## src/rtl/adc_uart_framer.sv

```systemverilog
// ADC sample FIFO and byte framer feeding uart_tx: {SYNC_NIBBLE, s[11:8]}, s[7:0].
// Define FRAMER_CHECKSUM_EN to append a third byte (HI ^ LO) to every frame.
module adc_uart_framer #(
    parameter int          SAMPLE_BITS = 12,
    parameter int          FIFO_DEPTH  = 8,
    parameter logic [3:0]  SYNC_NIBBLE = 4'hA
) (
    input  logic                         i_clk,
    input  logic                         i_rst,
    input  logic [SAMPLE_BITS-1:0]       i_sample,
    input  logic                         i_sample_valid,
    input  logic                         i_tx_ready,
    output logic [7:0]                   o_tx_data,
    output logic                         o_tx_enb,
    output logic                         o_overflow,
    output logic [$clog2(FIFO_DEPTH):0]  o_fifo_level
);

    localparam int AW = $clog2(FIFO_DEPTH);
    localparam logic [AW:0] ONE = {{AW{1'b0}}, 1'b1};

`ifdef FRAMER_CHECKSUM_EN
    typedef enum logic [1:0] {ST_IDLE = 2'd0, ST_HI = 2'd1, ST_LO = 2'd2, ST_CHK = 2'd3} state_t;
`else
    typedef enum logic [1:0] {ST_IDLE = 2'd0, ST_HI = 2'd1, ST_LO = 2'd2} state_t;
`endif

    function automatic logic [7:0] hi_byte(input logic [11:0] s);
        return {SYNC_NIBBLE, s[11:8]};
    endfunction

`ifdef FRAMER_CHECKSUM_EN
    function automatic logic [7:0] chk_byte(input logic [11:0] s);
        return hi_byte(s) ^ s[7:0];
    endfunction
`endif

    state_t       state_r, state_nx_s;
    logic [11:0]  mem_r [FIFO_DEPTH];
    logic [AW:0]  wr_ptr_r, rd_ptr_r, level_r;
    logic [11:0]  sample_r, head_s, sample_ext_s;
    logic [7:0]   tx_data_r, tx_data_nx_s;
    logic         tx_enb_r, overflow_r;
    logic         full_s, empty_s, push_s, pop_s, accept_s;

    assign sample_ext_s = 12'(i_sample);
    assign empty_s  = (wr_ptr_r == rd_ptr_r);
    assign full_s   = (wr_ptr_r[AW] != rd_ptr_r[AW]) && (wr_ptr_r[AW-1:0] == rd_ptr_r[AW-1:0]);
    assign head_s   = mem_r[rd_ptr_r[AW-1:0]];
    // A full FIFO still takes a sample in the same cycle the framer pops one.
    assign push_s   = i_sample_valid && (!full_s || pop_s);
    assign accept_s = tx_enb_r && i_tx_ready;

    // Next-state logic; pop_s loads the FIFO head into sample_r at the HI transition.
    always_comb begin
        state_nx_s = state_r;
        pop_s      = 1'b0;
        case (state_r)
            ST_IDLE: begin
                if (!empty_s) begin
                    pop_s      = 1'b1;
                    state_nx_s = ST_HI;
                end else begin
                    state_nx_s = ST_IDLE;
                end
            end
            ST_HI: begin
                if (accept_s) state_nx_s = ST_LO;
                else          state_nx_s = ST_HI;
            end
`ifdef FRAMER_CHECKSUM_EN
            ST_LO: begin
                if (accept_s) state_nx_s = ST_CHK;
                else          state_nx_s = ST_LO;
            end
            ST_CHK: begin
`else
            ST_LO: begin
`endif
                if (accept_s && !empty_s) begin
                    pop_s      = 1'b1;
                    state_nx_s = ST_HI;
                end else if (accept_s) begin
                    state_nx_s = ST_IDLE;
                end else begin
                    state_nx_s = state_r;
                end
            end
            default: state_nx_s = ST_IDLE;
        endcase
    end

    // Next byte to present, registered below so o_tx_enb has no path from i_tx_ready.
    always_comb begin
        tx_data_nx_s = 8'h00;
        case (state_nx_s)
            ST_HI: begin
                if (pop_s) tx_data_nx_s = hi_byte(head_s);
                else       tx_data_nx_s = tx_data_r;
            end
            ST_LO:   tx_data_nx_s = sample_r[7:0];
`ifdef FRAMER_CHECKSUM_EN
            ST_CHK:  tx_data_nx_s = chk_byte(sample_r);
`endif
            default: tx_data_nx_s = 8'h00;
        endcase
    end

    // FSM state, current sample and registered TX outputs.
    always_ff @(posedge i_clk) begin
        if (i_rst) begin
            state_r   <= ST_IDLE;
            sample_r  <= 12'h000;
            tx_data_r <= 8'h00;
            tx_enb_r  <= 1'b0;
        end else begin
            state_r   <= state_nx_s;
            tx_data_r <= tx_data_nx_s;
            tx_enb_r  <= (state_nx_s != ST_IDLE);
            if (pop_s) sample_r <= head_s;
        end
    end

    // FIFO pointers, level and sticky overflow flag.
    always_ff @(posedge i_clk) begin
        if (i_rst) begin
            wr_ptr_r   <= '0;
            rd_ptr_r   <= '0;
            level_r    <= '0;
            overflow_r <= 1'b0;
        end else begin
            if (push_s) wr_ptr_r <= wr_ptr_r + ONE;
            if (pop_s)  rd_ptr_r <= rd_ptr_r + ONE;
            if (push_s && !pop_s)      level_r <= level_r + ONE;
            else if (!push_s && pop_s) level_r <= level_r - ONE;
            if (i_sample_valid && full_s && !pop_s) overflow_r <= 1'b1;
        end
    end

    // Sample storage; contents are don't-care until written.
    always_ff @(posedge i_clk) begin
        if (push_s) mem_r[wr_ptr_r[AW-1:0]] <= sample_ext_s;
    end

    assign o_tx_data    = tx_data_r;
    assign o_tx_enb     = tx_enb_r;
    assign o_overflow   = overflow_r;
    assign o_fifo_level = level_r;

endmodule

```

## config.mk

```make
export PLATFORM = asap7
export DESIGN_NAME = adc_uart_framer
export DESIGN_NICKNAME = d
export VERILOG_FILES = /design/src/rtl/adc_uart_framer.sv
export SDC_FILE = /design/constraint.sdc
export NUM_CORES = 1
export LEC_CHECK = 0
export BUFFER_PORTS_ARGS = -buffer_cell BUFx2_ASAP7_75t_R
export CAP_MARGIN = 20
export CELL_PAD_IN_SITES_DETAIL_PLACEMENT = 0
export CELL_PAD_IN_SITES_GLOBAL_PLACEMENT = 1
export CORE_MARGIN = 1
export CORE_UTILIZATION = 30
export CORNER = BC
export CTS_CLUSTER_SIZE = 8
export DETAILED_ROUTE_END_ITERATION = 7
export MAX_ROUTING_LAYER = M5
export PLACE_DENSITY_LB_ADDON = 0.1
export SLEW_MARGIN = 0
export SYNTH_ARGS = -nofsm -noshare
export SYNTH_HDL_FRONTEND = slang
export SYNTH_SLANG_ARGS = --single-unit
```

## constraint.sdc

```tcl
# times in ps, capacitances in fF
create_clock -name i_clk -period 275 [get_ports i_clk]
set_clock_uncertainty 10 [all_clocks]
set_input_delay 41.25 -clock i_clk [delete_from_list [all_inputs] [get_ports i_clk]]
set_output_delay 41.25 -clock i_clk [all_outputs]
set_load 2 [all_outputs]
```

==> out/qor.yml, run 1 <==
status: "completed"
grt_pass1_vias: 6252
fillers: 1531
slowest_delay_ps: 43
synth_xor_area_share_pct: 1.53
slowest_stage: "DFFHQNx1"
worstPathMaxFanout: 9
htreeDepth: 4
path_cells: "BUFx3 -> XNOR2x2 -> AND4x1 -> OR3x1 -> AND3x1 -> FAx1 -> BUFx3 -> INVx1 -> AND4x1 -> OR4x1"
firstDrtPassIters: 4
synth_nets: 789
power_mw: 2.96
avgSynthCellArea_um2: 0.123
cp_data_arrival_time_ps: 302
ys_warn_count: 1
io_buffers: 29
setup_violations: 0
maxSlewViolCount: 0
gp_congestion: 0.588
place.detailed.hpwl_um: 1550
hp-class: "in -> reg"
sequentialPowerShare_pct: 36.7
synth_comb_area_leader: "compound AO/OA/AOI/OAI gates"
switchingPower_uw: 926
synth_seq_cells: 131
wl_per_cell_um: 2.60
layout.nets: 807
die_h_um: 19.8
vias: 6848
dp_slack_ps: 12.1
placed_cell_area_um2: 98.0
synthCells: 772
tightest_slew_ps: 117
drtAntennaViolNets: 0
finalWorstSetupSlack_ps: 17.7
grt_max_degree: 76
grt_use_total_pct: 9.83
cts_tree: "done"
synthArstFlopShare_pct: 0
synth-compound-area-share_pct: 23.9
io_pins: 30
dieArea_um2: 393
clock-sinks: 131
max_cap_violations: 0
grt_pass1_wl_um: 3590
period_share_pct: 93.5
maxSlewHeadroom_pct: 63.6
fin_cells: 933
hold_viol: 0
rsz0062_at_grt: "false"
p_per_area_nw_per_um2: 28100
pwr-share-comb_pct: 34.8
area_growth_syn_to_layout_pct: 10.4
cp.required_ps: 319
clkTransAtPathRegs_ps: 11
post-route-drc-count: 0
drt_iter0_markers: 145
drive_above_1_share_pct: 30.3
power.internal_mw: 2.03
fmax_mhz: 3890
post_synth_instance_area_um2: 95.3
cp-end-kind: "register"
cts_buffers: 17
final_cell_mix: "DFFHQNx1 (129), INVx1 (126), AND4x1 (90), AO21x1 (69), OA211x2 (62)"
die_width_um: 19.8
synth-simple-area-share_pct: 22.5
synthAdderAreaFrac_pct: 0.214
regArea_um2: 38.2
coreArea_um2: 312
utilization_pct: 33.7
dpl.cell_count: 888
final_common_cell: "DFFHQNx1"
critPathLaunchType: "register"
seq_area_frac_synth_pct: 40.1
antenna_cells: 0
worstSkewPairLatency_ps: 63
ys_types: 32
ir_drop_mv: 6.14
grt_overflow_total: 0
wirelength_um: 2430
num_rows: 65
viasPerCell: 7.34
path_class: "reg -> reg"
cts_max_path_buffers: 2
cts_root_buf: "BUFx4"
cellLeakagePower_nw: 69.4
design_area_um2: 105
synth_flop_cell: "DFFHQNx1"
clkPwrFrac_pct: 28.6
period_needed_ps: 257
multiInputGateArea_um2: 45.9
switching_share_pct: 31.3
start_util_pct: 30.6
## logic make-up (layout without fill, tap and decap cells)
family	Yosys count	in the layout
AND/OR/NAND/NOR	224	224
AO/OA/AOI/OAI	213	213
buffers and inverters	194	225
flip-flops	131	131
XOR/XNOR	9	9
adder cells (fa/ha/maj)	1	1
## sequential cells by signal, summed over array words and instances, names as in the netlist, named ones only
name	flops
mem_r	96
o_fifo_level	4
o_overflow	1
o_tx_data	8
o_tx_enb	1
rd_ptr_r	4
sample_r	8
state_r	2
wr_ptr_r	4
## power by group through the flow
stage                     logic [mW]  registers (mW)  clock network (mW)
after global placement          1.03            1.11                   0
after detailed placement        1.03            1.11                   0
final                           1.03            1.09               0.845
after floorplan                0.883            1.09                   0
after CTS                       1.04            1.09               0.857
after global routing            1.09            1.09               0.878
## through the flow
step	setup TNS [ps]	hold slack, ps
after floorplan	-34.4	25.2
after global placement	0	26.1
after detailed placement	0	26.1
after CTS	0	0.0837
after global routing	0	0.0374
final	0	2.43
## layout make-up
type,count,share of cell area (%)
Clock buffer,27,5.02
Multi-Input combinational cell,447,43.6
Inverter,126,5.24
Sequential cell,131,36.3
Clock inverter,5,0.346
Timing Repair Buffer,67,5.82
Tap cell,130,3.60
## repair_timing
item / CTS / global route
hold endpoints to repair: 13 / 6
setup endpoints to repair: 0 / 38
resized for setup: 0 / 8
setup buffers: 0 / 3
hold buffers: 3 / 4
## worst max-delay path, delay by kind of cell (launching register included)
family / cells / cell delay (ps)
xor+xnor: 1 / 24
fa+ha+maj: 1 / 21
buf+inv: 3 / 49
flops: 1 / 43
simple gates: 5 / 102
## metal layers
layer	wire length, um	share of wire, %	track usage (%)
M7	0	0	-
M4	120	4.9	1.73
M2	1090	45	18.3
M6	0	0	-
M3	1180	48	14.9
M5	40	1.6	1.68
## synthesized netlist by cell type (2+ instances only)
cell	count	area share, %
AOI21x1	9	1.1
DFFHQNx1	131	40
OA211x2	62	7.6
OR2x2	4	0.37
AND2x2	12	1.1
AO21x2	36	3.9
OA21x2	18	1.9
OAI21x1	8	0.98
OR5x1	8	0.98
OR4x1	6	0.64
XNOR2x2	5	0.84
OR3x1	21	1.9
OAI22x1	2	0.31
AO21x1	69	6.3
NAND2x1	50	4.6
AOI221x1	5	1.1
BUFx6f	8	1.2
NOR2x1	4	0.37
AOI211x1	2	0.37
NOR3x1	2	0.34
INVx1	126	5.8
BUFx2	51	3.9
XOR2x2	3	0.50
BUFx3	9	0.83
AND4x1	90	9.6
AND3x1	25	2.3
## worst paths after layout
path / from / endpoint / slack (ps) / cells after the start
max: wr_ptr_r[2] / o_fifo_level[2] / 18 / 10
min: i_sample[5] / mem_r[0][5] / 2 / 3
max reg2reg: wr_ptr_r[2] / o_fifo_level[2] / 18 / 10
min reg2reg: mem_r[3][3] / mem_r[3][3] / 26 / 1
Power figures use the tool's default switching activity.
==> run 2, diff against run 1 <==
--- a/config.mk
+++ b/config.mk
@@ -9,6 +9,7 @@
 export CAP_MARGIN = 20
 export CELL_PAD_IN_SITES_DETAIL_PLACEMENT = 0
 export CELL_PAD_IN_SITES_GLOBAL_PLACEMENT = 1
+export CORE_ASPECT_RATIO = 0.8
 export CORE_MARGIN = 1
 export CORE_UTILIZATION = 30
 export CORNER = BC
==> run 2 against run 1 <==
Effect of this change: first-iteration DRC count is 12% higher; die area grew 0.11%; clock-buffer cell count is 2 lower; sequential power is essentially flat; critical path depth is 3 lower; sequential share of layout area rose by 0.37 points; cell count down 2.0%; largest cell class unchanged; worst setup slack got worse by 4.9 ps.
==> out/qor.yml, run 2 (synthesis gave the netlist of run 1 again) <==
status: "completed"  # unchanged
final_cell_mix: "DFFHQNx1 (129), INVx1 (126), AND4x1 (90), AO21x1 (69), OA211x2 (62)"  # unchanged
grt_pass1_wl_um: 3590  # about the same
cts_max_path_buffers: 2  # unchanged
ir_drop_mv: 5.46  # was 6.14 mV
slowest_stage: "DFFHQNx1"  # unchanged
grt_use_total_pct: 9.73  # was 9.83%
slowest_delay_ps: 45  # was 43 ps
r2r-end: "mem_r[7][5]"  # was o_fifo_level[2]
cp_data_arrival_time_ps: 307  # was 302 ps
r2r_start: "rd_ptr_r[3]"  # was wr_ptr_r[2]
drtAntennaViolNets: 0  # unchanged
grt_overflow_total: 0  # unchanged
path_cells: "XNOR2x2 -> OR4x1 -> AO21x2 -> BUFx8 -> NAND2x2 -> BUFx6f -> AO21x2"  # was BUFx3 -> XNOR2x2 -> AND4x1 -> OR3x1 -> AND3x1 -> FAx1 -> BUFx3 -> INVx1 -> AND4x1 -> OR4x1
fmax_mhz: 3820  # was 3890 MHz
cp.depth: 7  # was 10
layout.nets: 802  # was 807
cp-end-kind: "register"  # unchanged
setup_violations: 0  # unchanged
vias: 6961  # was 6,848
io_pins: 30  # unchanged
die_width_um: 21.9  # was 19.8 um
rr_worst_depth: 7  # was 10
largest_reg_flops: 96  # unchanged
cts_root_buf: "BUFx4"  # unchanged
cpLargestDelayFamily: "simple AND/OR/NAND/NOR gates"  # unchanged
rsz0062_at_grt: "false"  # unchanged
placed_cell_area_um2: 97.1  # was 98.0 um^2
worstSkewPairLatency_ps: 63  # about the same
viasPerCell: 7.62  # was 7.34
path_class: "reg -> reg"  # unchanged
maxSlewHeadroom_pct: 58.5  # was 63.6%
firstDrtPassIters: 4  # unchanged
cp.required_ps: 319  # about the same
multiInputGateArea_um2: 45.9  # unchanged
hp-class: "in -> reg"  # unchanged
wirelength_um: 2410  # was 2430 um
utilization_pct: 33.5  # was 33.7%
maxSlewViolCount: 0  # unchanged
die_h_um: 17.9  # was 19.8 um
place.detailed.hpwl_um: 1550  # about the same
holdWs_ps: 3.33  # was 2.43 ps
cts_buffers: 17  # unchanged
cellLeakagePower_nw: 67.2  # was 69.4 nW
power_mw: 3.00  # was 2.96 mW
p_per_area_nw_per_um2: 28800  # was 28,100 nW/um^2
r2r_slack_ps: 13  # was 18 ps
clkTransAtPathRegs_ps: 12  # was 11 ps
gp_congestion: 0.579  # was 0.588
max_cap_violations: 0  # unchanged
cts_tree: "done"  # unchanged
dieArea_um2: 393  # about the same
area_growth_syn_to_layout_pct: 9.29  # was 10.4%
grt_max_degree: 105  # was 76
drt_iter0_markers: 162  # was 145
start_util_pct: 30.6  # about the same
wl_per_cell_um: 2.63  # was 2.60 um
tightest_slew_ps: 133  # was 117 ps
clock-sinks: 131  # unchanged
critical_path_buf_inv_count: 2  # was 3
final_common_cell: "DFFHQNx1"  # unchanged
num_rows: 58  # was 65
cp-startpoint: "rd_ptr_r[3]"  # was wr_ptr_r[2]
regArea_um2: 38.2  # unchanged
drive_above_1_share_pct: 29.8  # was 30.3%
critPathLaunchType: "register"  # unchanged
endpoint: "mem_r[7][5]"  # was o_fifo_level[2]
period_share_pct: 95.3  # was 93.5%
cp_common_cell: "AO21x2"
period_needed_ps: 262  # was 257 ps
fillers: 1499  # was 1,531
antenna_cells: 0  # unchanged
grt_pass1_vias: 6379  # was 6,252
worstPathMaxFanout: 104  # was 9
coreArea_um2: 311  # was 312 um^2
design_area_um2: 104  # was 105 um^2
io_buffers: 29  # unchanged
htreeDepth: 4  # unchanged
post-route-drc-count: 0  # unchanged
hold_viol: 0  # unchanged
==> run 2: cell count changes in the layout (fill, tap and decap cells not counted), sizes merged <==
cell / delta
BUF: -7
INV: +2
==> run 2: how the worst min path moves through the flow <==
| stage | startpoint | to | slack, ps | cells past startpoint |
|---|---|---|---|---|
| final | i_sample[8] | mem_r[5][8] | 3 | 3 |
| after global routing | i_sample[8] | mem_r[5][8] | 0.7 | 3 |
| after CTS | i_sample[10] | mem_r[6][10] | 0.04 | 3 |
| after detailed placement | mem_r[3][3] | mem_r[3][3] | 26 | 1 |
| after global placement | mem_r[3][3] | mem_r[3][3] | 26 | 1 |
| after floorplan | mem_r[3][3] | mem_r[3][3] | 25 | 1 |
==> run 2: cell type report <==
cell class | count | area share, %
Multi-Input combinational cell | 447 | 44.1
Inverter | 126 | 5.29
Clock inverter | 7 | 0.588
Clock buffer | 25 | 5.19
Sequential cell | 131 | 36.7
Tap cell | 116 | 3.25
Timing Repair Buffer | 62 | 4.89
==> run 2: power by group <==
| group | switching, mW | internal (mW) | leakage [nW] |
|---|---|---|---|
| Clock | 0.326 | 0.570 | 5.66 |
| Combinational | 0.518 | 0.501 | 40.5 |
| Sequential | 0.101 | 0.987 | 21.1 |
| Total | 0.945 | 2.06 | 67.2 |
==> run 2: what timing repair did <==
item	in CTS	in global routing
endpoints found under the hold margin	62	2
setup buffers	0	1
pin swaps	1	1
hold buffers	11	1
gates resized for setup	0	1
endpoints found under the setup margin	6	12
==> run 2: through the flow <==
stage	TNS, ps	worst slack [ps]	std cells
floorplan	-34.4	-18.4	772
global placement	0	0.451	869
detailed placement	-27.6	-3.33	869
CTS	0	1.69	912
global route	0	1.03	914
finish	0	12.9	914
==> run 2: layer usage <==
metal  GRT usage (%)  vias up  part of all wire, %  wire length [um]
M7                 -        -                    0                 0
M2              18.7     3947                   47              1130
M4              2.04       46                  4.6               110
M6                 -        0                    0                 0
M1                 -     2713                    -                 -
M3              14.1      255                   47              1120
M5              1.69        0                  1.7                41
==> run 2: worst register-to-register path, stage delays in order, from the launching register on <==
cell and delay, ps:
DFFHQNx1 45, XNOR2x2 31, OR4x1 33, AO21x2 22, BUFx8 34, NAND2x2 41
BUFx6f 19, AO21x2 19
==> run 3, diff against run 2 <==
==> constraint.sdc (replaced) <==
# times in ps, capacitances in fF
create_clock -name i_clk -period 275 [get_ports i_clk]
set_clock_uncertainty 10 [all_clocks]
set_input_delay 13.75 -clock i_clk [delete_from_list [all_inputs] [get_ports i_clk]]
set_output_delay 13.75 -clock i_clk [all_outputs]
set_load 2 [all_outputs]
==> run 3 against run 2 <==
Effect of this change: the run now ends with negative setup slack unresolved; clock power down 4.5%; worst hold slack got worse by 0.34 ps; combinational power about the same; critical path depth stayed put; global-route usage barely moved; register-to-register slack worse by 25 ps; cell count increased by 4.4%; sequential cell count stayed put; core utilization grew 0.96 points; highest routed layer unchanged.
==> out/qor.yml, run 3 (synthesis gave the netlist of run 1 again) <==
start_util_pct: 30.6  # unchanged
drtAntennaViolNets: 0  # unchanged
period_share_pct: 104  # was 95.3%
place.detailed.hpwl_um: 1550  # about the same
die_width_um: 21.9  # unchanged
grt_max_degree: 105  # unchanged
worstSkewPairLatency_ps: 63  # about the same
coreArea_um2: 311  # unchanged
ir_drop_mv: 6.85  # was 5.46 mV
post-route-drc-count: 0  # unchanged
io_pins: 30  # unchanged
dpl.cell_count: 868  # was 869
regArea_um2: 38.2  # unchanged
hp-class: "in -> reg"  # unchanged
largest_reg_flops: 96  # unchanged
switchingPower_uw: 914  # was 945 uW
clkTransAtPathRegs_ps: 11  # was 12 ps
cts_root_buf: "BUFx4"  # unchanged
drive_above_1_share_pct: 33.2  # was 29.8%
fin_cells: 954  # was 914
critPathLaunchType: "register"  # unchanged
wl_m4_um: 122  # was 110 um
clock-sinks: 131  # unchanged
max_cap_violations: 0  # unchanged
vias: 7186  # was 6,961
num_rows: 58  # unchanged
final_cell_mix: "DFFHQNx1 (129), INVx1 (126), AND4x1 (90), BUFx2 (86), AO21x1 (69)"  # was DFFHQNx1 (129), INVx1 (126), AND4x1 (90), AO21x1 (69), OA211x2 (62)
area_growth_syn_to_layout_pct: 12.4  # was 9.29%
cellLeakagePower_nw: 69.5  # was 67.2 nW
switching_share_pct: 30.6  # was 31.5%
dieArea_um2: 393  # unchanged
cp_data_arrival_time_ps: 335  # was 307 ps
cp-end-kind: "register"  # unchanged
failed_checks: "negative setup slack"
cts_buffers: 17  # unchanged
wirelength_um: 2430  # was 2410 um
maxSlewHeadroom_pct: 40.5  # was 58.5%
period_needed_ps: 287  # was 262 ps
p_per_area_nw_per_um2: 27900  # was 28,800 nW/um^2
grt_use_total_pct: 9.73  # about the same
sequentialPowerShare_pct: 36.5  # was 36.2%
setup_violations: 14  # was 0
finalWorstSetupSlack_ps: -11.8  # was 12.9 ps
htreeDepth: 4  # unchanged
maxSlewViolCount: 0  # unchanged
final_common_cell: "DFFHQNx1"  # unchanged
grt_pass1_vias: 6459  # was 6,379
drt_iter0_markers: 125  # was 162
io_buffers: 29  # unchanged
design_area_um2: 107  # was 104 um^2
antenna_cells: 0  # unchanged
firstDrtPassIters: 4  # unchanged
wl_per_cell_um: 2.55  # was 2.63 um
path_class: "reg -> reg"  # unchanged
cts_max_path_buffers: 2  # unchanged
placed_cell_area_um2: 97.1  # about the same
layout.nets: 847  # was 802
grt_pass1_wl_um: 3590  # about the same
dp_slack_ps: -0.530  # was -3.33 ps
rsz0062_at_grt: "false"  # unchanged
grt_overflow_total: 0  # unchanged
multiInputGateArea_um2: 45.9  # unchanged
wl_m2_um: 1150  # was 1130 um
route.m3.wl_um: 1120  # about the same
fillers: 1526  # was 1,499
pwr-share-comb_pct: 34.9  # was 33.9%
gp_congestion: 0.578  # was 0.579
worstPathMaxFanout: 104  # unchanged
die_h_um: 17.9  # unchanged
cts_tree: "done"  # unchanged
hold_viol: 0  # unchanged
tightest_slew_ps: 191  # was 133 ps
viasPerCell: 7.53  # was 7.62
status: "complete, but fails checks"  # was completed
cp.required_ps: 323  # was 319 ps
power.internal_mw: 2.08  # was 2.06 mW
clkPwrFrac_pct: 28.6  # was 29.8%
fmax_mhz: 3490  # was 3820 MHz
r2r_slack_ps: -12  # was 13 ps
-- run 3: cell count changes in the layout (fill, tap and decap cells not counted), sizes merged --
cell / before / now
INV: 133 / 126
BUF: 87 / 134
-- run 3: timing repair --
action | 4_1_cts | 5_1_grt
setup buffers | 0 | 3
hold buffers | 56 | 0
endpoints found under the hold margin | 109 | 0
setup endpoints to repair | 0 | 16
gates resized for setup | 0 | 1
-- run 3: path summary, 6_finish.rpt --
check	startpoint	end	cells past startpoint
min reg2reg	mem_r[3][3]	mem_r[3][3]	1
max	rd_ptr_r[0]	mem_r[5][9]	7
max reg2reg	rd_ptr_r[0]	mem_r[5][9]	7
min	i_rst	o_fifo_level[3]	6
-- run 3: worst max-delay path, cell delays in order (launching register included) --
cell and delay [ps]:
DFFHQNx1 48, XOR2x2 25, OR4x1 34, AO21x2 22, BUFx8 26, AND4x1 31
BUFx2 14, AO21x2 17
-- run 3: final cells by class --
| type | count | share of cell area, % |
|---|---|---|
| Multi-Input combinational cell | 447 | 42.8 |
| Sequential cell | 131 | 35.7 |
| Timing Repair Buffer | 107 | 7.94 |
| Clock buffer | 27 | 5.23 |
| Inverter | 126 | 5.14 |
| Tap cell | 116 | 3.16 |
-- run 3: power by group through the flow --
stage	combinational, mW	clock, mW	sequential [mW]
CTS	1.04	0.867	1.09
global placement	1.02	0	1.11
detailed placement	1.02	0	1.11
floorplan	0.883	0	1.09
global route	1.10	0.887	1.10
finish	1.04	0.856	1.09
-- run 3: metrics by stage --
| stage | hold slack, ps | power, mW | TNS (ps) | utilization, % |
|---|---|---|---|---|
| 4_1_cts | 0.649 | 3.00 | 0 | 34.3 |
| 5_1_grt | 1.72 | 3.08 | 0 | 34.4 |
| 6_report | 2.99 | 2.99 | -62.8 | 34.4 |
| 3_5_place_dp | 26.5 | 2.13 | -1.04 | 31.2 |
| 2_1_floorplan | 1.08 | 1.98 | -34.4 | - |
| 3_3_place_gp | 26.4 | 2.13 | 0 | 31.2 |
-- run 3: routing by layer --
metal  vias to the layer above  track usage [%]  part of all wire [%]
M5                           0             1.64                   1.8
M1                        2799                -                     -
M6                           0                -                     0
M7                           -                -                     0
M4                          37             1.68                   5.0
M2                        3995             19.0                    47
M3                         355             14.2                    46
